## src/rtl/csr_access_master.sv

```systemverilog
// csr_access_master: single-outstanding initiator for a strobe-based CSR bus.
// Accepts READ / WRITE / SET / CLR requests over valid/ready. It drives one-cycle
// csr_read/csr_write strobes and captures read data a fixed RD_LATENCY edges later.
// The response is returned over valid/ready.
module csr_access_master #(
    parameter int ADDR_W     = 12,
    parameter int DATA_W     = 32,
    parameter int RD_LATENCY = 1,
    parameter int CNT_W      = 16
) (
    input  logic              clk,
    input  logic              rst,
    input  logic              req_valid,
    output logic              req_ready,
    input  logic [1:0]        req_op,
    input  logic [ADDR_W-1:0] req_addr,
    input  logic [DATA_W-1:0] req_wdata,
    output logic              rsp_valid,
    input  logic              rsp_ready,
    output logic [DATA_W-1:0] rsp_rdata,
    output logic              csr_read,
    output logic [ADDR_W-1:0] csr_read_addr,
    input  logic [DATA_W-1:0] csr_read_data,
    output logic              csr_write,
    output logic [ADDR_W-1:0] csr_write_addr,
    output logic [DATA_W-1:0] csr_write_data,
    output logic [CNT_W-1:0]  txn_count
);

    localparam logic [1:0] OP_READ  = 2'b00;
    localparam logic [1:0] OP_WRITE = 2'b01;
    localparam logic [1:0] OP_SET   = 2'b10;

    typedef enum logic [2:0] {IDLE, WR, RD_WAIT, RMW_WR, RSP} state_t;

    state_t            state, state_n;
    logic [1:0]        op_q, op_n;
    logic [DATA_W-1:0] wdata_q, wdata_n;
    logic [2:0]        lat_q, lat_n;
    logic              rsp_valid_n, csr_read_n, csr_write_n;
    logic [DATA_W-1:0] rsp_rdata_n, csr_write_data_n;
    logic [ADDR_W-1:0] csr_read_addr_n, csr_write_addr_n;
    logic [CNT_W-1:0]  txn_count_n;

    // Only IDLE takes a new request; everything else is a single transaction in flight.
    assign req_ready = (state == IDLE);

    // Next-state and next-output logic; strobes default low so each lasts one cycle.
    always_comb begin
        state_n          = state;
        op_n             = op_q;
        wdata_n          = wdata_q;
        lat_n            = lat_q;
        rsp_valid_n      = rsp_valid;
        rsp_rdata_n      = rsp_rdata;
        csr_read_n       = 1'b0;
        csr_read_addr_n  = csr_read_addr;
        csr_write_n      = 1'b0;
        csr_write_addr_n = csr_write_addr;
        csr_write_data_n = csr_write_data;
        txn_count_n      = txn_count;
        case (state)
            IDLE: begin
                if (req_valid) begin
                    op_n    = req_op;
                    wdata_n = req_wdata;
                    if (req_op == OP_WRITE) begin
                        csr_write_n      = 1'b1;
                        csr_write_addr_n = req_addr;
                        csr_write_data_n = req_wdata;
                        state_n          = WR;
                    end else begin
                        csr_read_n      = 1'b1;
                        csr_read_addr_n = req_addr;
                        lat_n           = 3'(RD_LATENCY);
                        state_n         = RD_WAIT;
                    end
                end
            end
            WR: begin
                rsp_valid_n = 1'b1;
                rsp_rdata_n = wdata_q;
                state_n     = RSP;
            end
            RD_WAIT: begin
                // Counter hits zero on the edge RD_LATENCY edges after the strobe was seen.
                if (lat_q == 3'd0) begin
                    rsp_rdata_n = csr_read_data;
                    if (op_q == OP_READ) begin
                        rsp_valid_n = 1'b1;
                        state_n     = RSP;
                    end else begin
                        csr_write_n      = 1'b1;
                        csr_write_addr_n = csr_read_addr;
                        csr_write_data_n = (op_q == OP_SET) ? (csr_read_data | wdata_q)
                                                            : (csr_read_data & ~wdata_q);
                        state_n          = RMW_WR;
                    end
                end else begin
                    lat_n = lat_q - 3'd1;
                end
            end
            RMW_WR: begin
                rsp_valid_n = 1'b1;
                state_n     = RSP;
            end
            RSP: begin
                if (rsp_ready) begin
                    rsp_valid_n = 1'b0;
                    txn_count_n = txn_count + 1'b1;
                    state_n     = IDLE;
                end
            end
            default: state_n = IDLE;
        endcase
    end

    // State and registered outputs; reset aborts any transaction in flight.
    always_ff @(posedge clk) begin
        if (rst) begin
            state          <= IDLE;
            op_q           <= '0;
            wdata_q        <= '0;
            lat_q          <= '0;
            rsp_valid      <= 1'b0;
            rsp_rdata      <= '0;
            csr_read       <= 1'b0;
            csr_read_addr  <= '0;
            csr_write      <= 1'b0;
            csr_write_addr <= '0;
            csr_write_data <= '0;
            txn_count      <= '0;
        end else begin
            state          <= state_n;
            op_q           <= op_n;
            wdata_q        <= wdata_n;
            lat_q          <= lat_n;
            rsp_valid      <= rsp_valid_n;
            rsp_rdata      <= rsp_rdata_n;
            csr_read       <= csr_read_n;
            csr_read_addr  <= csr_read_addr_n;
            csr_write      <= csr_write_n;
            csr_write_addr <= csr_write_addr_n;
            csr_write_data <= csr_write_data_n;
            txn_count      <= txn_count_n;
        end
    end

endmodule

```

## config.mk

```make
export PLATFORM = ihp-sg13g2
export DESIGN_NAME = csr_access_master
export DESIGN_NICKNAME = d
export VERILOG_FILES = /design/src/rtl/csr_access_master.sv
export SDC_FILE = /design/constraint.sdc
export NUM_CORES = 1
export LEC_CHECK = 0
export BUFFER_PORTS_ARGS = -buffer_cell sg13g2_buf_2
export CAP_MARGIN = 25
export CELL_PAD_IN_SITES_DETAIL_PLACEMENT = 0
export CELL_PAD_IN_SITES_GLOBAL_PLACEMENT = 1
export CORE_MARGIN = 20
export CORE_UTILIZATION = 39
export DETAILED_ROUTE_END_ITERATION = 10
export MAX_ROUTING_LAYER = Metal4
export PLACE_DENSITY_LB_ADDON = 0.1
export SYNTH_ARGS = -nofsm -noshare
export SYNTH_HDL_FRONTEND = slang
export SYNTH_SLANG_ARGS = --single-unit
```

## constraint.sdc

```tcl
create_clock -name clk -period 1.1 [get_ports clk]
set_clock_uncertainty 0.05 [all_clocks]
set_input_delay 0 -clock clk [delete_from_list [all_inputs] [get_ports clk]]
set_output_delay 0 -clock clk [all_outputs]
set_load 0.02 [all_outputs]
```

## ihp-sg13g2_excerpts/config.mk

```make
# Some lines of ihp-sg13g2/config.mk
# A value set with ?= is a default, which the design's own settings replace.
export DONT_USE_CELLS += \
sg13g2_lgcp_1 \
sg13g2_sighold \
sg13g2_slgcp_1 \
sg13g2_dfrbp_2
export MIN_ROUTING_LAYER    ?= Metal2
export MAX_ROUTING_LAYER    ?= Metal5
```

## ihp-sg13g2_excerpts/tech.lef

```lef
# Some lines of ihp-sg13g2/lef/sg13g2_tech.lef
LAYER Metal1
  TYPE ROUTING ;
  DIRECTION HORIZONTAL ;
  PITCH 0.42 ;
  WIDTH 0.16 ;
END Metal1
LAYER Metal2
  TYPE ROUTING ;
  DIRECTION VERTICAL ;
  PITCH 0.48 ;
  WIDTH 0.20 ;
END Metal2
LAYER Metal3
  TYPE ROUTING ;
  DIRECTION HORIZONTAL ;
  PITCH 0.42 ;
  WIDTH 0.20 ;
END Metal3
LAYER Metal4
  TYPE ROUTING ;
  DIRECTION VERTICAL ;
  PITCH 0.48 ;
  WIDTH 0.20 ;
END Metal4
LAYER Metal5
  TYPE ROUTING ;
  DIRECTION HORIZONTAL ;
  PITCH 0.42 ;
  WIDTH 0.20 ;
END Metal5
# Some lines of ihp-sg13g2/lef/sg13g2_stdcell.lef
SITE CoreSite
  CLASS CORE ;
  SIZE 0.48 BY 3.78 ;
END CoreSite
```

## ihp-sg13g2_excerpts/setRC.tcl

```tcl
# Some lines of ihp-sg13g2/setRC.tcl
# kohm/um and pF/um, for estimates until the routed wires are extracted.
set_layer_rc -layer Metal2 -resistance 2.53519E-03 -capacitance 1.69121E-04
set_layer_rc -layer Metal3 -resistance 1.54329E-03 -capacitance 1.82832E-04
set_layer_rc -layer Metal4 -resistance 6.31424E-04 -capacitance 1.66454E-04
set_layer_rc -layer Metal5 -resistance 6.84051E-04 -capacitance 8.57431E-05
set_wire_rc -signal -resistance 2.07259E-03 -capacitance 1.73072E-04
set_wire_rc -clock -resistance 2.48603E-03 -capacitance 1.44812E-04
```

## ihp-sg13g2_excerpts/cells.lib

```liberty
/* An excerpt, not the whole library; the values are those that the flow read. Cells: for some kinds
   of gate, the type with the most total area after synthesis (run 1). It also covers part of the
   worst setup path after layout (run 1). Some of that path's arcs have their delay table, with only
   the index points near the path's slews and loads. Other cells, attributes and tables are omitted.
   */
/* ihp-sg13g2/lib/sg13g2_stdcell_typ_1p20V_25C.lib */
library (sg13g2_stdcell_typ_1p20V_25C) {
  delay_model : table_lookup;
  capacitive_load_unit (1,pf);
  leakage_power_unit : "1pW";
  time_unit : "1ns";
  voltage_unit : "1V";
  nom_temperature : 25;
  nom_voltage : 1.2;
  operating_conditions (sg13g2_stdcell_typ_1p20V_25C) {
    process : 1;
    temperature : 25;
    voltage : 1.2;
  }
  lu_table_template (TIMING_DELAY_7x7ds1) {
    variable_1 : input_net_transition;
    variable_2 : total_output_net_capacitance;
  }
  cell (sg13g2_a21oi_1) {
    area : 9.072;
    cell_leakage_power : 114.477;
    pin (Y) {
      direction : "output";
      function : "!((A1*A2)+B1)";
    }
    pin (A1) {
      direction : "input";
      capacitance : 0.00301392;
      rise_capacitance : 0.00298592;
      fall_capacitance : 0.00304192;
    }
    pin (A2) {
      direction : "input";
      capacitance : 0.00304949;
      rise_capacitance : 0.00309582;
      fall_capacitance : 0.00300316;
    }
    pin (B1) {
      direction : "input";
      capacitance : 0.00287829;
      rise_capacitance : 0.0029488;
      fall_capacitance : 0.00280779;
    }
  }
  cell (sg13g2_buf_2) {
    area : 9.072;
    pin (X) {
      direction : "output";
      function : "A";
      timing () {
        related_pin : "A";
        timing_sense : positive_unate;
        timing_type : combinational;
        cell_fall (TIMING_DELAY_7x7ds1) {
          index_1 ("0.0186, 0.0966");
          index_2 ("0.001, 0.0468");
          values ( \
            "0.0610477, 0.122568", \
            "0.0973287, 0.160149" \
          );
        }
      }
    }
    pin (A) {
      direction : "input";
      capacitance : 0.00261926;
      rise_capacitance : 0.002663;
      fall_capacitance : 0.00257552;
    }
  }
  cell (sg13g2_dfrbpq_1) {
    area : 48.9888;
    cell_leakage_power : 510.516;
    pin (Q) {
      direction : "output";
      function : "IQ";
    }
    pin (CLK) {
      direction : "input";
      capacitance : 0.00276968;
      rise_capacitance : 0.00296935;
      fall_capacitance : 0.00253673;
    }
    pin (D) {
      direction : "input";
      capacitance : 0.00141962;
      rise_capacitance : 0.00140953;
      fall_capacitance : 0.00142972;
    }
    pin (RESET_B) {
      direction : "input";
      capacitance : 0.00508666;
      rise_capacitance : 0.00509659;
      fall_capacitance : 0.00507838;
    }
    ff (IQ,IQN) {
      clear : "RESET_B'";
      clocked_on : "CLK";
      next_state : "D";
    }
  }
  cell (sg13g2_dfrbpq_2) {
    area : 50.8032;
    pin (Q) {
      direction : "output";
      function : "IQ";
      timing () {
        related_pin : "CLK";
        timing_sense : non_unate;
        timing_type : rising_edge;
        cell_fall (TIMING_DELAY_7x7ds1) {
          index_1 ("0.0186, 0.0966");
          index_2 ("0.001, 0.0468");
          values ( \
            "0.166796, 0.229169", \
            "0.204373, 0.266674" \
          );
        }
      }
    }
    pin (CLK) {
      direction : "input";
      capacitance : 0.00277906;
      rise_capacitance : 0.00297907;
      fall_capacitance : 0.00254571;
    }
    pin (D) {
      direction : "input";
      capacitance : 0.00142328;
      rise_capacitance : 0.00141333;
      fall_capacitance : 0.00143324;
    }
    pin (RESET_B) {
      direction : "input";
      capacitance : 0.00513072;
      rise_capacitance : 0.00514108;
      fall_capacitance : 0.00512209;
    }
    ff (IQ,IQN) {
      clear : "RESET_B'";
      clocked_on : "CLK";
      next_state : "D";
    }
  }
  cell (sg13g2_nand2_1) {
    area : 7.2576;
    cell_leakage_power : 81.2456;
    pin (Y) {
      direction : "output";
      function : "!(A*B)";
    }
    pin (A) {
      direction : "input";
      capacitance : 0.00288593;
      rise_capacitance : 0.00292764;
      fall_capacitance : 0.00284422;
    }
    pin (B) {
      direction : "input";
      capacitance : 0.00297812;
      rise_capacitance : 0.00309603;
      fall_capacitance : 0.0028602;
    }
  }
  cell (sg13g2_o21ai_1) {
    area : 9.072;
    pin (Y) {
      direction : "output";
      function : "!((A1+A2)*B1)";
      timing () {
        related_pin : "A2";
        timing_sense : negative_unate;
        timing_type : combinational;
        cell_rise (TIMING_DELAY_7x7ds1) {
          index_1 ("0.0186, 0.0966");
          index_2 ("0.001, 0.0234");
          values ( \
            "0.0584838, 0.216364", \
            "0.0878974, 0.251992" \
          );
        }
      }
    }
    pin (A1) {
      direction : "input";
      capacitance : 0.00337155;
      rise_capacitance : 0.00346418;
      fall_capacitance : 0.00327892;
    }
    pin (A2) {
      direction : "input";
      capacitance : 0.0033406;
      rise_capacitance : 0.00352754;
      fall_capacitance : 0.00315366;
    }
    pin (B1) {
      direction : "input";
      capacitance : 0.00320963;
      rise_capacitance : 0.00329962;
      fall_capacitance : 0.00311964;
    }
  }
  cell (sg13g2_or3_2) {
    area : 14.5152;
    pin (X) {
      direction : "output";
      function : "(A+B+C)";
      timing () {
        related_pin : "A";
        timing_sense : positive_unate;
        timing_type : combinational;
        cell_fall (TIMING_DELAY_7x7ds1) {
          index_1 ("0.0186, 0.0966, 0.174");
          index_2 ("0.001, 0.0468");
          values ( \
            "0.167108, 0.257825", \
            "0.194383, 0.285691", \
            "0.214708, 0.30635" \
          );
        }
      }
    }
    pin (A) {
      direction : "input";
      capacitance : 0.00258569;
      rise_capacitance : 0.00259398;
      fall_capacitance : 0.00257739;
    }
    pin (B) {
      direction : "input";
      capacitance : 0.00252154;
      rise_capacitance : 0.00255633;
      fall_capacitance : 0.00248675;
    }
    pin (C) {
      direction : "input";
      capacitance : 0.00239671;
      rise_capacitance : 0.002495;
      fall_capacitance : 0.00229842;
    }
  }
}
```

# Word level (Yosys, flattened, before mapping)
# Cells that the tools add are included.
dict set report word_totals {
  out_inout_bits 108
  in_bits 82
  elab_cells 83
  reg_bits 147
}
dict set report op_classes {
  n_eq_ne 14
  bitwise_logic 6
  n_reduce_logical 16
  n_addsub 2
  n_mux 33
}
# cell n
set ops {}
lappend ops {{$mux 32} 6}
lappend ops {{$pmux 32 s2} 2}
lappend ops {{$mux 12} 4}
lappend ops {{$and 32x32->32} 1}
lappend ops {{$not 32->32} 1}
lappend ops {{$or 32x32->32} 1}
lappend ops {{$pmux 12 s2} 1}
lappend ops {{$mux 3} 7}
lappend ops {{$add 16x1->16 const B} 1}
lappend ops {{$ne 2x2->1 const B} 7}
lappend ops {{$pmux 3 s4} 1}
lappend ops {{$mux 1} 8}
lappend ops {{$reduce_and 4->1} 2}
lappend ops {{$eq 3x2->1 const B} 2}
lappend ops {{$logic_not 3->1} 2}
lappend ops {{$pmux 3 s2} 1}
lappend ops {{$reduce_and 2->1} 3}
lappend ops {{$reduce_and 3->1} 2}
lappend ops {{$reduce_and 5->1} 1}
lappend ops {{$reduce_bool 2->1} 2}
lappend ops {{$eq 3x1->1 const B} 1}
lappend ops {{$eq 3x3->1 const B} 1}
lappend ops {{$not 1->1} 3}
lappend ops {{$pmux 1 s3} 1}
lappend ops {{10 further kinds} 10}

# Longest topological paths before layout
# Gate-level depths: netlist (run 1).
dict set report logic_depth {
  word_depth 6
  ltp_mapped 9
  mapped_depth_nobuf 5
}

# Worst setup path after synthesis (run 1)
# Ideal clock, no wire load.
dict set report synth_path {
  kind {register -> register}
  from {register txn_count[0]}
  to {register txn_count[13]}
  path_buffers 1
  setup_time_ns 0.122
  slack_ns -0.088
  path_stages_with_launch 6
  arrival_ns 1.016
  cell_sequence {dfrbpq_1 nand3_1 or3_1 buf_2 nor4_1 mux2_1}
}
dict set report synth_between {
  elab_chain_len 1
}
# item line
set synth_rtl {}
lappend synth_rtl {{start, declared} 27} ;# output logic [CNT_W-1:0] txn_count
lappend synth_rtl {{start signal, assigned} 145} ;# txn_count <= txn_count_n;
lappend synth_rtl {{$add 16x1->16} 110} ;# txn_count_n = txn_count + 1'b1;
# Every way passes these cells.
# A chain may end at the register's enable or synchronous reset.

# Final worst setup path (run 1)
dict set report layout_path {
  from {register state[2]}
  to {register csr_write_data[21]}
}
dict set report layout_between {
  elab_chain_len 3
}
# item line
set layout_rtl {}
lappend layout_rtl {{start, declared} 36} ;# state_t state, state_n;
lappend layout_rtl {{start signal, assigned} 134} ;# state <= state_n;
lappend layout_rtl {{$eq 3x2->1 or $logic_not 3->1 (tied branches)} 62} ;# case (state)
lappend layout_rtl {{$ne 2x2->1 (no source line) (tied with other cells)} --}
lappend layout_rtl {{$reduce_and 5->1 (no source line)} --}
lappend layout_rtl {{end signal, assigned} 144} ;# csr_write_data <= csr_write_data_n;
lappend layout_rtl {{end, declared} 26} ;# output logic [DATA_W-1:0] csr_write_data,
# Parallel ways exist; a longest one is shown, timed or not.

# Use of the excerpt's cells after synthesis (run 1)
# cell_type n total_area_um2
set synth_cell_usage {}
lappend synth_cell_usage {dfrbpq_1 147 7201.4}
lappend synth_cell_usage {a21oi_1 128 1161.2}
lappend synth_cell_usage {nand2_1 101 733.0}
lappend synth_cell_usage {o21ai_1 39 353.8}
lappend synth_cell_usage {buf_2 29 263.1}
lappend synth_cell_usage {{types not in the excerpt (29)} 434 4643.0}
lappend synth_cell_usage {{all cells} 878 14355.5}

# Worst setup path after layout (run 1), arc by arc
# With extracted wires. A load is pins plus wire; the timer also models wire resistance, so a delay can differ from the table's value at that load.
dict set report layout_path_start {
  kind {register -> register}
  launch_clock_arrival_ns 0.3674
}
# cell_type arc edges input_wire_delay_ns in_slew_ns load_pF arc_delay_ns
set layout_arcs {}
lappend layout_arcs {dfrbpq_2 {CLK to Q} {rise to fall} 0.0000 0.0254 0.0155 0.1898}
lappend layout_arcs {or3_2 {A to X} {fall to fall} 0.0002 0.0368 0.0439 0.2575}
lappend layout_arcs {nor3_2 {B to Y} {fall to rise} 0.0007 0.1109 0.0121 0.1430}
lappend layout_arcs {o21ai_1 {A2 to Y} {rise to fall} 0.0002 0.1165 0.0081 0.1006}
lappend layout_arcs {buf_2 {A to X} {fall to fall} 0.0001 0.0760 0.0374 0.1368}
lappend layout_arcs {buf_8 {A to X} {fall to fall} 0.0009 0.0701 0.0285 0.0972}
lappend layout_arcs {o21ai_1 {A2 to Y} {fall to rise} 0.0006 0.0273 0.0044 0.0860}
dict set report layout_capture {
  arrival_ns 1.3809
  required_time_ns 1.2897
  slack_ns -0.0912
}

==> results of run 1 <==
[worst reg2reg max path, stage by stage, from the launching register on]
cell and delay, ns:
dfrbpq_2 0.19, or3_2 0.26, nor3_2 0.14, o21ai_1 0.10
buf_2 0.14, buf_8 0.10, o21ai_1 0.09
[what timing repair did]
action	4_1_cts	5_1_grt
gates cloned	0	0
setup buffers	17	11
hold endpoints to repair	136	0
gates resized for setup	55	197
setup endpoints to repair	131	137
pin swaps	62	77
hold buffers	81	0
[cells in the final DEF, fill, tap and decap left out, types with 2 or more instances in the layout]
cell type,count
or3_1,2
nor2b_2,3
nor4_2,2
nor2b_1,40
dfrbpq_2,10
tiehi,147
buf_4,21
or2_1,2
buf_8,82
nand2_1,25
nor3_2,8
nand2b_1,4
nor3_1,28
inv_1,64
dlygate4sd3_1,81
a221oi_1,45
dfrbpq_1,137
buf_1,72
and3_1,2
or3_2,2
nand2_2,77
nand3_1,9
nor2_1,45
o21ai_1,39
buf_2,226
nand3b_1,4
and2_1,2
a21oi_2,42
nor2_2,6
buf_16,43
a21oi_1,86
mux2_1,39
xnor2_1,6
nand4_1,35
a21o_1,33
[flip-flops by register name, indices dropped and copies added (netlist names), 2 cells and up]
register / flops
csr_write_data: 32
rsp_rdata: 32
wdata_q: 32
txn_count: 16
csr_read_addr: 12
csr_write_addr: 12
lat_q: 3
state: 3
op_q: 2
[per-layer routing]
layer	wire length [um]	vias up	GRT usage	part of all wire
Metal2	21100	3481	0.226	0.53
Metal1	-	4228	-	-
Metal5	0	-	-	0
Metal4	435	0	0.00105	0.011
Metal3	17900	77	0.162	0.45
[logic make-up after synthesis]
family | synth area share
other | 0.000506
muxes | 0.0493
buffers and inverters | 0.0811
xor gates and xnor gates | 0.00607
DFF | 0.502
and+or+nand+nor | 0.180
AOI/OAI and AO/OA | 0.181
[power breakdown]
part           internal, uW  switching [uW]  total (uW)
Sequential             7960             239        8200
Combinational          2360            1940        4290
Clock                  4350            1970        6320
Total                 14700            4140       18800
[worst min-delay path by stage]
stage | slack [ns] | startpoint | end
after floorplan | 0.06 | req_addr[0] | csr_read_addr[0]
after global placement | 0.13 | req_addr[1] | csr_read_addr[1]
after detailed placement | 0.13 | req_addr[3] | csr_read_addr[3]
after CTS | 0.05 | req_op[1] | lat_q[0]
after global routing | 0.1 | req_op[1] | csr_write_addr[0]
final | 0.08 | req_op[1] | csr_write_addr[0]
[through the flow]
| stage | TNS [ns] | std cells | area [um^2] |
|---|---|---|---|
| 2_1_floorplan | -1.28 | 1024 | 15500 |
| 3_3_place_gp | -7.31 | 1307 | 18300 |
| 3_5_place_dp | -9.29 | 1307 | 18300 |
| 4_1_cts | -3.87 | 1465 | 21800 |
| 5_1_grt | -16.28 | 1475 | 23300 |
| 6_report | -6.95 | 1475 | 23300 |
[layout make-up]
| cell class | instances | area [um^2] | share of cell area |
|---|---|---|---|
| Clock buffer | 49 | 1500 | 0.0645 |
| Clock inverter | 13 | 70.8 | 0.00304 |
| Inverter | 53 | 303 | 0.0130 |
| Multi-Input combinational cell | 590 | 6560 | 0.282 |
| Sequential cell | 147 | 7220 | 0.310 |
| Tie cell | 147 | 1070 | 0.0458 |
| Timing Repair Buffer | 476 | 6580 | 0.282 |
==> results.py, run 1 <==
metrics = {
    "outcome": {
        "status": "complete, but fails checks",
        "violations": "max-fanout violations, negative setup slack",
    },
    "routing": {
        "drc_errors": 0,
        "dr.pass1.iters": 5,
        "totalWireLength_um": 39400,
        "dr_total_vias": 7786,
        "wl_per_cell_um": 26.7,
        "drt_iter0_markers": 312,
        "antenna_left": 0,
        "drt-vias-per-instance": 5.28,
    },
    "clock_network": {
        "cts_buffer_depth": 3,
        "clkTransAtPathRegs_ns": 0.03,
        "htreeDepth": 5,
        "insertion_delay_ns": 0.37,
        "cts_tree": "built",
        "clock-sinks": 147,
        "cts_made_buffers": 49,
        "root_buffer": "buf_8",
    },
    "sta": {
        "fin_crit_sh": 1.08,
        "maxSlewHeadroom": 0.892,
        "finalMaxSlewViolations": 0,
        "rsz0062_at_grt": "true",
        "fin_hold_ws_ns": 0.0806,
        "drv_fanout": 1,
        "hold_violations": 0,
        "period_needed_ns": 1.19,
        "worstMarginPinSlew_ns": 0.270,
        "final.setup.worst_slack_ns": -0.0912,
        "finalSetupViolations": 130,
        "fmax_ghz": 0.839,
    },
    "critical_path": {
        "critPathCapture": "csr_write_data[21]",
        "critPathBufInv": 2,
        "crit_arrival_ns": 1.38,
        "end_kind": "flip-flop",
        "crit_path_start_kind": "flip-flop",
        "critPathKind": "flip-flop to flip-flop",
        "r2r_cells": 6,
        "max_stage_delay_ns": 0.26,
        "r2r_start": "state[2]",
        "ff2ff_setup_slack_ns": -0.09,
        "required_ns": 1.29,
        "crit_cells": 6,
        "crit_start": "state[2]",
        "r2r-end": "csr_write_data[21]",
        "cpMostUsedCell": "o21ai_1",
        "critPathMaxFanout": 6,
        "crit_path_top_delay_cell": "or3_2",
        "path_cells": "or3_2 > nor3_2 > o21ai_1 > buf_2 > buf_8 > o21ai_1",
        "path_delay_family": "simple AND/OR/NAND/NOR gates",
    },
    "power_and_ir_drop": {
        "ir_worst_vdd_mv": 24.0,
        "power_uw": 18800,
        "p_per_area_mw_per_mm2": 807,
        "p_leak_uw": 1.01,
    },
    "synthesis": {
        "yosysMostFrequentCell": "dfrbpq_1",
        "syn_area_per_cell_um2": 16.4,
        "synth_common_cells": "dfrbpq_1, a21oi_1, nand2_1",
        "yosysUniqueCellTypes": 34,
        "ys.flop_type": "dfrbpq_1",
        "netlist_area_mm2": 0.0144,
        "synth_top_area_cell": "dfrbpq_1",
        "yosysWarningCount": 1,
        "syn_inst": 878,
        "synth_area_leaders": "dfrbpq_1, a21oi_1, nand2_1, mux2_1, a221oi_1",
        "synth_seq_cells": 147,
        "seq_area_frac_synth": 0.502,
        "yosysTopAreaCellShare": 0.502,
    },
    "run": {
        "drv_cap": 0,
    },
    "layout": {
        "fill_cells": 1840,
        "areaGrowthSynthToFinish_pct": 62.4,
        "utilization": 0.644,
        "drive_gt1_frac": 0.356,
        "diodes": 0,
        "nets": 1546,
    },
    "grt": {
        "grt.total_usage": 0.132,
        "grt_pass1_vias": 8636,
        "grt_start_max_net_pins": 17,
        "antenna_found_initial": 0,
        "grt_overflow": 0,
        "grt_pass1_wl_um": 59600,
    },
    "floorplan": {
        "core-area_mm2": 0.0362,
        "die_h_um": 232,
        "tapcell.inserted": 0,
        "die-area_mm2": 0.0538,
        "row_count": 50,
        "io_pins": 190,
        "initial_core_util": 0.397,
        "die_x_um": 232,
    },
    "place": {
        "place_ws_ns": -0.151,
        "numPortBuffers": 189,
        "routabilityCongestion": 0.665,
        "hpwl_um": 30400,
    },
    "hold_path": {
        "whs_path_depth": 6,
        "hp-class": "input port to flip-flop",
    },
}
Note: power is estimated with default switching activity, not from simulation.
==> inputs of run 2 (changes only) <==
Settings changed: CELL_PAD_IN_SITES_DETAIL_PLACEMENT 0 to 1, CELL_PAD_IN_SITES_GLOBAL_PLACEMENT 1 to 2, CORE_UTILIZATION 39 to 32.
==> run 2 against run 1 <==
Critical path type unchanged. Flip-flop and latch count did not move. Largest power group unchanged. Non-clock buffer count grew 3. Critical endpoint is now csr_write_addr[5]. Die area grew 18%. Final area shrank 2.5%. Final cell count rose by 0.20%. Power decreased by 1.7%. The run still ends with max-fanout violations, negative setup slack unresolved. Combinational power fell by 8.6%. Sequential power barely moved.
==> results.py, run 2 (synthesized netlist as in run 1, its figures left out) <==
metrics = {
    "outcome": {
        "status": "complete, but fails checks",
        "violations": "max-fanout violations, negative setup slack",
    },
    "place": {
        "routabilityCongestion": 0.666,
        "place_inst": 1301,
        "numPortBuffers": 189,
        "place_area_mm2": 0.0184,
        "hpwl_um": 33200,
    },
    "sta": {
        "worstMarginPinSlew_ns": 0.272,
        "hold_violations": 0,
        "fmax_ghz": 0.811,
        "final.setup.worst_slack_ns": -0.133,
        "rsz0062_at_grt": "true",
        "drv_fanout": 1,
        "fin_crit_sh": 1.12,
        "finalMaxSlewViolations": 0,
        "finalSetupViolations": 135,
        "setup_tns_ns": -9.90,
        "period_needed_ns": 1.23,
        "maxSlewHeadroom": 0.891,
    },
    "critical_path": {
        "required_ns": 1.28,
        "critPathMaxFanout": 8,
        "ff2ff_setup_slack_ns": -0.13,
        "crit_path_start_kind": "flip-flop",
        "end_kind": "flip-flop",
        "critPathKind": "flip-flop to flip-flop",
        "cpMostUsedCell": "nor3_1",
        "max_stage_delay_ns": 0.25,
        "path_cells": "or3_2 > nor3_2 > buf_1 > buf_2 > buf_8 > nor3_1 > nor3_1",
        "crit_arrival_ns": 1.41,
        "crit_path_top_delay_cell": "or3_2",
    },
    "routing": {
        "drt_iter0_markers": 244,
        "wl_metal2_um": 22600,
        "drc_errors": 0,
        "wl_per_cell_um": 29.1,
        "dr.pass1.iters": 4,
        "drt-vias-per-instance": 5.29,
        "wl_metal3_um": 20100,
        "routed-wl-metal4_um": 261,
        "antenna_left": 0,
        "dr_total_vias": 7820,
        "totalWireLength_um": 43000,
    },
    "layout": {
        "nets": 1549,
        "multiInputGateArea_mm2": 0.00627,
        "fill_cells": 2907,
        "instances_no_fill": 1478,
        "drive_gt1_frac": 0.306,
        "final_common_cell": "buf_2",
        "final_cell_area_mm2": 0.0227,
        "register_area_mm2": 0.00722,
        "areaGrowthSynthToFinish_pct": 58.4,
        "final_cell_mix": "buf_2, tiehi, dfrbpq_1",
        "top_regs": "csr_write_data: 32 flops, rsp_rdata: 32 flops, wdata_q: 32 flops",
        "utilization": 0.518,
        "diodes": 0,
    },
    "clock_network": {
        "insertion_delay_ns": 0.37,
        "cts_made_buffers": 49,
        "clkTransAtPathRegs_ns": 0.03,
        "cts_buffer_depth": 3,
        "htreeDepth": 5,
        "cts_tree": "built",
        "root_buffer": "buf_8",
        "clock-sinks": 147,
    },
    "grt": {
        "grt_pass1_vias": 8967,
        "grt_overflow": 0,
        "grt.total_usage": 0.123,
        "antenna_found_initial": 0,
        "grt_pass1_wl_um": 63800,
        "grt_start_max_net_pins": 17,
    },
    "power_and_ir_drop": {
        "p_per_area_mw_per_mm2": 813,
        "p_leak_uw": 1.39,
        "ir_worst_vdd_mv": 20.7,
        "power_uw": 18500,
    },
    "hold_path": {
        "hp-class": "input port to flip-flop",
    },
    "floorplan": {
        "tapcell.inserted": 0,
        "die_x_um": 252,
        "row_count": 55,
        "die-area_mm2": 0.0634,
        "die_h_um": 252,
        "io_pins": 190,
        "core-area_mm2": 0.0439,
        "initial_core_util": 0.327,
    },
    "run": {
        "drv_cap": 0,
    },
}
==> run 2: critical path, delay by kind of cell, from the launching register on <==
kind                   cells  cell delay, ns
buffers and inverters      3            0.30
flip-flops                 1            0.21
AND/OR/NAND/NOR            4            0.53
==> run 2: final cells by class <==
type,instances,share of cell area
timing repair buffer,479,0.277
clock buffer,49,0.0662
multi-input combinational,590,0.276
sequential,147,0.318
inverter,53,0.0137
clock inverter,13,0.00311
tie,147,0.0469
==> run 2: worst paths after layout <==
kind | start | to | cells after the start
hold / removal | req_op[0] | csr_read | 5
setup reg to reg | state[0] | csr_write_addr[5] | 7
hold reg to reg | csr_write_data[18] | csr_write_data[18] | 2
setup / recovery | state[0] | csr_write_addr[5] | 7
==> run 2: timing repair <==
action                     4_1_cts  5_1_grt
hold buffers                    82        0
hold endpoints to repair       128        0
pin swaps                       91       44
resized for setup               92       81
setup endpoints to repair      133      140
setup buffers                   27       16
==> run 2: per-layer routing <==
layer,track usage,part of all wire,vias to the layer above
Metal5,-,0,-
Metal4,0,0.0061,0
Metal3,0.154,0.47,49
Metal2,0.206,0.53,3542
Metal1,-,-,4229
==> run 2: through the flow <==
stage / hold slack, ns / setup slack, ns
after floorplan: 0.0558 / -0.0495
after global placement: 0.130 / -0.136
after detailed placement: 0.136 / -0.158
after CTS: 0.0578 / -0.106
after global routing: 0.0607 / -0.199
final: 0.0417 / -0.133
==> run 2: power breakdown <==
| group | total [uW] | internal (uW) | switching (uW) |
|---|---|---|---|
| sequential | 8210 | 7960 | 242 |
| clock | 6360 | 4350 | 2020 |
| combinational | 3920 | 2050 | 1870 |
==> inputs of run 3 (changes only) <==
Settings changed: ABC_AREA set to 1, CORE_UTILIZATION 32 to 31, RECOVER_POWER set to 25, SLEW_MARGIN set to 10.
==> run 3 against run 2 <==
Clock power is 0.9% lower. Critical path type unchanged. Register-to-register slack worse by 0.16 ns. Area after synthesis is 10% lower. Largest cell class unchanged. Maximum frequency is 11% lower. Wire length is 19% lower. The flow finishes with violations (negative hold slack, max-fanout violations, negative setup slack). Worst setup slack worse by 0.16 ns.
==> results.py, run 3 <==
metrics = {
    "sta": {
        "finalMaxSlewViolations": 0,
        "rsz0062_at_grt": "true",
        "period_needed_ns": 1.39,
        "maxSlewHeadroom": 0.921,
        "fin_crit_sh": 1.26,
        "worstMarginPinSlew_ns": 0.198,
        "final.setup.worst_slack_ns": -0.289,
        "drv_fanout": 1,
        "finalSetupViolations": 136,
        "fin_hold_ws_ns": -0.0574,
        "hold_violations": 1,
        "fmax_ghz": 0.720,
    },
    "synthesis": {
        "seq_area_frac_synth": 0.559,
        "synth_top_area_cell": "dfrbpq_1",
        "synth_area_leaders": "dfrbpq_1, a21oi_1, o21ai_1, nor2_1, inv_1",
        "ys.flop_type": "dfrbpq_1",
        "synth_seq_cells": 147,
        "syn_inst": 838,
        "yosysTopAreaCellShare": 0.559,
        "netlist_area_mm2": 0.0129,
        "syn_area_per_cell_um2": 15.4,
        "yosysMostFrequentCell": "a21oi_1",
        "yosysWarningCount": 1,
        "synth_common_cells": "a21oi_1, dfrbpq_1, o21ai_1",
        "yosysUniqueCellTypes": 21,
    },
    "grt": {
        "antenna_found_initial": 0,
        "grt_start_max_net_pins": 17,
        "grt.total_usage": 0.108,
        "grt_pass1_wl_um": 53200,
        "grt_pass1_vias": 7833,
        "grt_overflow": 0,
    },
    "power_and_ir_drop": {
        "swShare": 0.263,
        "ir_worst_vdd_mv": 52.0,
        "p_per_area_mw_per_mm2": 1070,
        "seq_power_share": 0.450,
        "pwr-share-clk": 0.298,
        "netSwitchingPower_uw": 5560,
        "p_int_uw": 15600,
        "p_leak_uw": 1.32,
        "comb_power_share": 0.252,
    },
    "layout": {
        "final_cell_mix": "buf_2, a21oi_1, tiehi",
        "instances_no_fill": 1417,
        "nets": 1488,
        "final_common_cell": "buf_2",
        "final_cell_area_mm2": 0.0198,
        "top_regs": "csr_write_data: 32 flops, rsp_rdata: 32 flops, wdata_q: 32 flops",
        "drive_gt1_frac": 0.227,
        "areaGrowthSynthToFinish_pct": 53.7,
        "diodes": 0,
    },
    "outcome": {
        "status": "complete, but fails checks",
        "violations": "negative hold slack, max-fanout violations, negative setup slack",
    },
    "floorplan": {
        "tapcell.inserted": 0,
        "die_x_um": 244,
        "die_h_um": 244,
        "io_pins": 190,
        "core-area_mm2": 0.0408,
        "initial_core_util": 0.316,
        "row_count": 53,
        "die-area_mm2": 0.0594,
    },
    "routing": {
        "wl_per_cell_um": 24.5,
        "routed-wl-metal4_um": 67,
        "drc_errors": 0,
        "wl_metal3_um": 15100,
        "totalWireLength_um": 34700,
        "drt-vias-per-instance": 4.98,
        "dr.pass1.iters": 4,
        "antenna_left": 0,
        "top_layer": "Metal4",
        "drt_iter0_markers": 250,
        "wl_metal2_um": 19500,
        "dr_total_vias": 7053,
    },
    "place": {
        "place_area_mm2": 0.0167,
        "place_inst": 1263,
        "numPortBuffers": 189,
        "routabilityCongestion": 0.653,
        "hpwl_um": 27000,
    },
    "critical_path": {
        "required_ns": 1.30,
        "crit_path_top_delay_cell": "dfrbpq_2",
        "crit_path_start_kind": "flip-flop",
        "cpMostUsedCell": "nor2_2",
        "critPathMaxFanout": 3,
        "path_delay_family": "simple AND/OR/NAND/NOR gates",
        "max_stage_delay_ns": 0.18,
        "crit_arrival_ns": 1.59,
        "critPathKind": "flip-flop to flip-flop",
        "end_kind": "flip-flop",
        "path_cells": "nor2_2 > nand2_2 > nor2_2 > nand3_1 > nor3_2 > nand4_1 > buf_2 > buf_1 > nor2_2 > nand2_2 > nor2_2 > buf_1 > nor3_2",
        "critPathBufInv": 3,
    },
    "clock_network": {
        "clock-sinks": 147,
        "insertion_delay_ns": 0.37,
        "root_buffer": "buf_8",
        "cts_tree": "built",
        "clkTransAtPathRegs_ns": 0.03,
        "cts-hold-fix-buffers": 81,
        "htreeDepth": 5,
        "cts_made_buffers": 49,
        "cts_buffer_depth": 3,
    },
    "hold_path": {
        "hp-class": "input port to flip-flop",
    },
    "run": {
        "drv_cap": 0,
    },
}
## run 3: cells by family after synthesis
kind of cell,Yosys count,synth area share
AOI/OAI and AO/OA,347,0.248
buffers and inverters,159,0.0758
DFF,147,0.559
other,1,0.000564
and+or+nand+nor,184,0.116
## run 3: layout make-up
type / count / area, um^2
Fill cell: 2846 / 21000
Multi-Input combinational cell: 531 / 4780
Tie cell: 147 / 1070
Clock buffer: 49 / 1500
Timing Repair Buffer: 431 / 4610
Clock inverter: 13 / 70.8
Sequential cell: 147 / 7210
Inverter: 99 / 548
## run 3: power groups by stage
stage | sequential (uW) | clock, uW | combinational [uW]
after floorplan | 9990 | 0 | 2330
after global placement | 9590 | 0 | 5160
after detailed placement | 9590 | 0 | 5210
after CTS | 9540 | 6460 | 5470
after global routing | 9620 | 6720 | 5980
final | 9510 | 6300 | 5320
## run 3: per-stage QoR
step           setup TNS, ns  setup WS, ns   util  total power (uW)
2_1_floorplan          -1.34        -0.314      -             12300
3_3_place_gp          -21.77        -0.257  0.411             14700
3_5_place_dp          -26.12        -0.296  0.411             14800
4_1_cts               -25.96        -0.299  0.484             21500
5_1_grt               -40.05        -0.428  0.485             22300
6_report              -22.91        -0.289  0.485             21100
## run 3: layer usage
| metal | track usage | up-vias |
|---|---|---|
| Metal1 | - | 3950 |
| Metal2 | 0.197 | 3079 |
| Metal3 | 0.122 | 24 |
| Metal4 | 0 | 0 |
| Metal5 | - | - |
## run 3: tightest hold or removal path, stage by stage
cell and delay [ns]:
buf_2 0.06, inv_1 0.05, nor2_2 0.04, buf_1 0.08, nor2_1 0.06, nor3_1 0.04
## run 3: worst paths after layout
kind                   from       endpoint  slack (ns)  cells past startpoint
hold / removal    rsp_ready   txn_count[0]       -0.06                      6
setup reg to reg   state[0]  txn_count[13]       -0.29                     13
hold reg to reg    lat_q[2]       lat_q[2]        0.23                      2
setup / recovery   state[0]  txn_count[13]       -0.29                     13
## run 3: what timing repair did
action                     4_1_cts  5_1_grt
setup endpoints to repair      135      143
setup buffers                    3        9
hold endpoints to repair       137        1
cloned                           0        0
gates resized for setup         13       16
pin swaps                        2        6
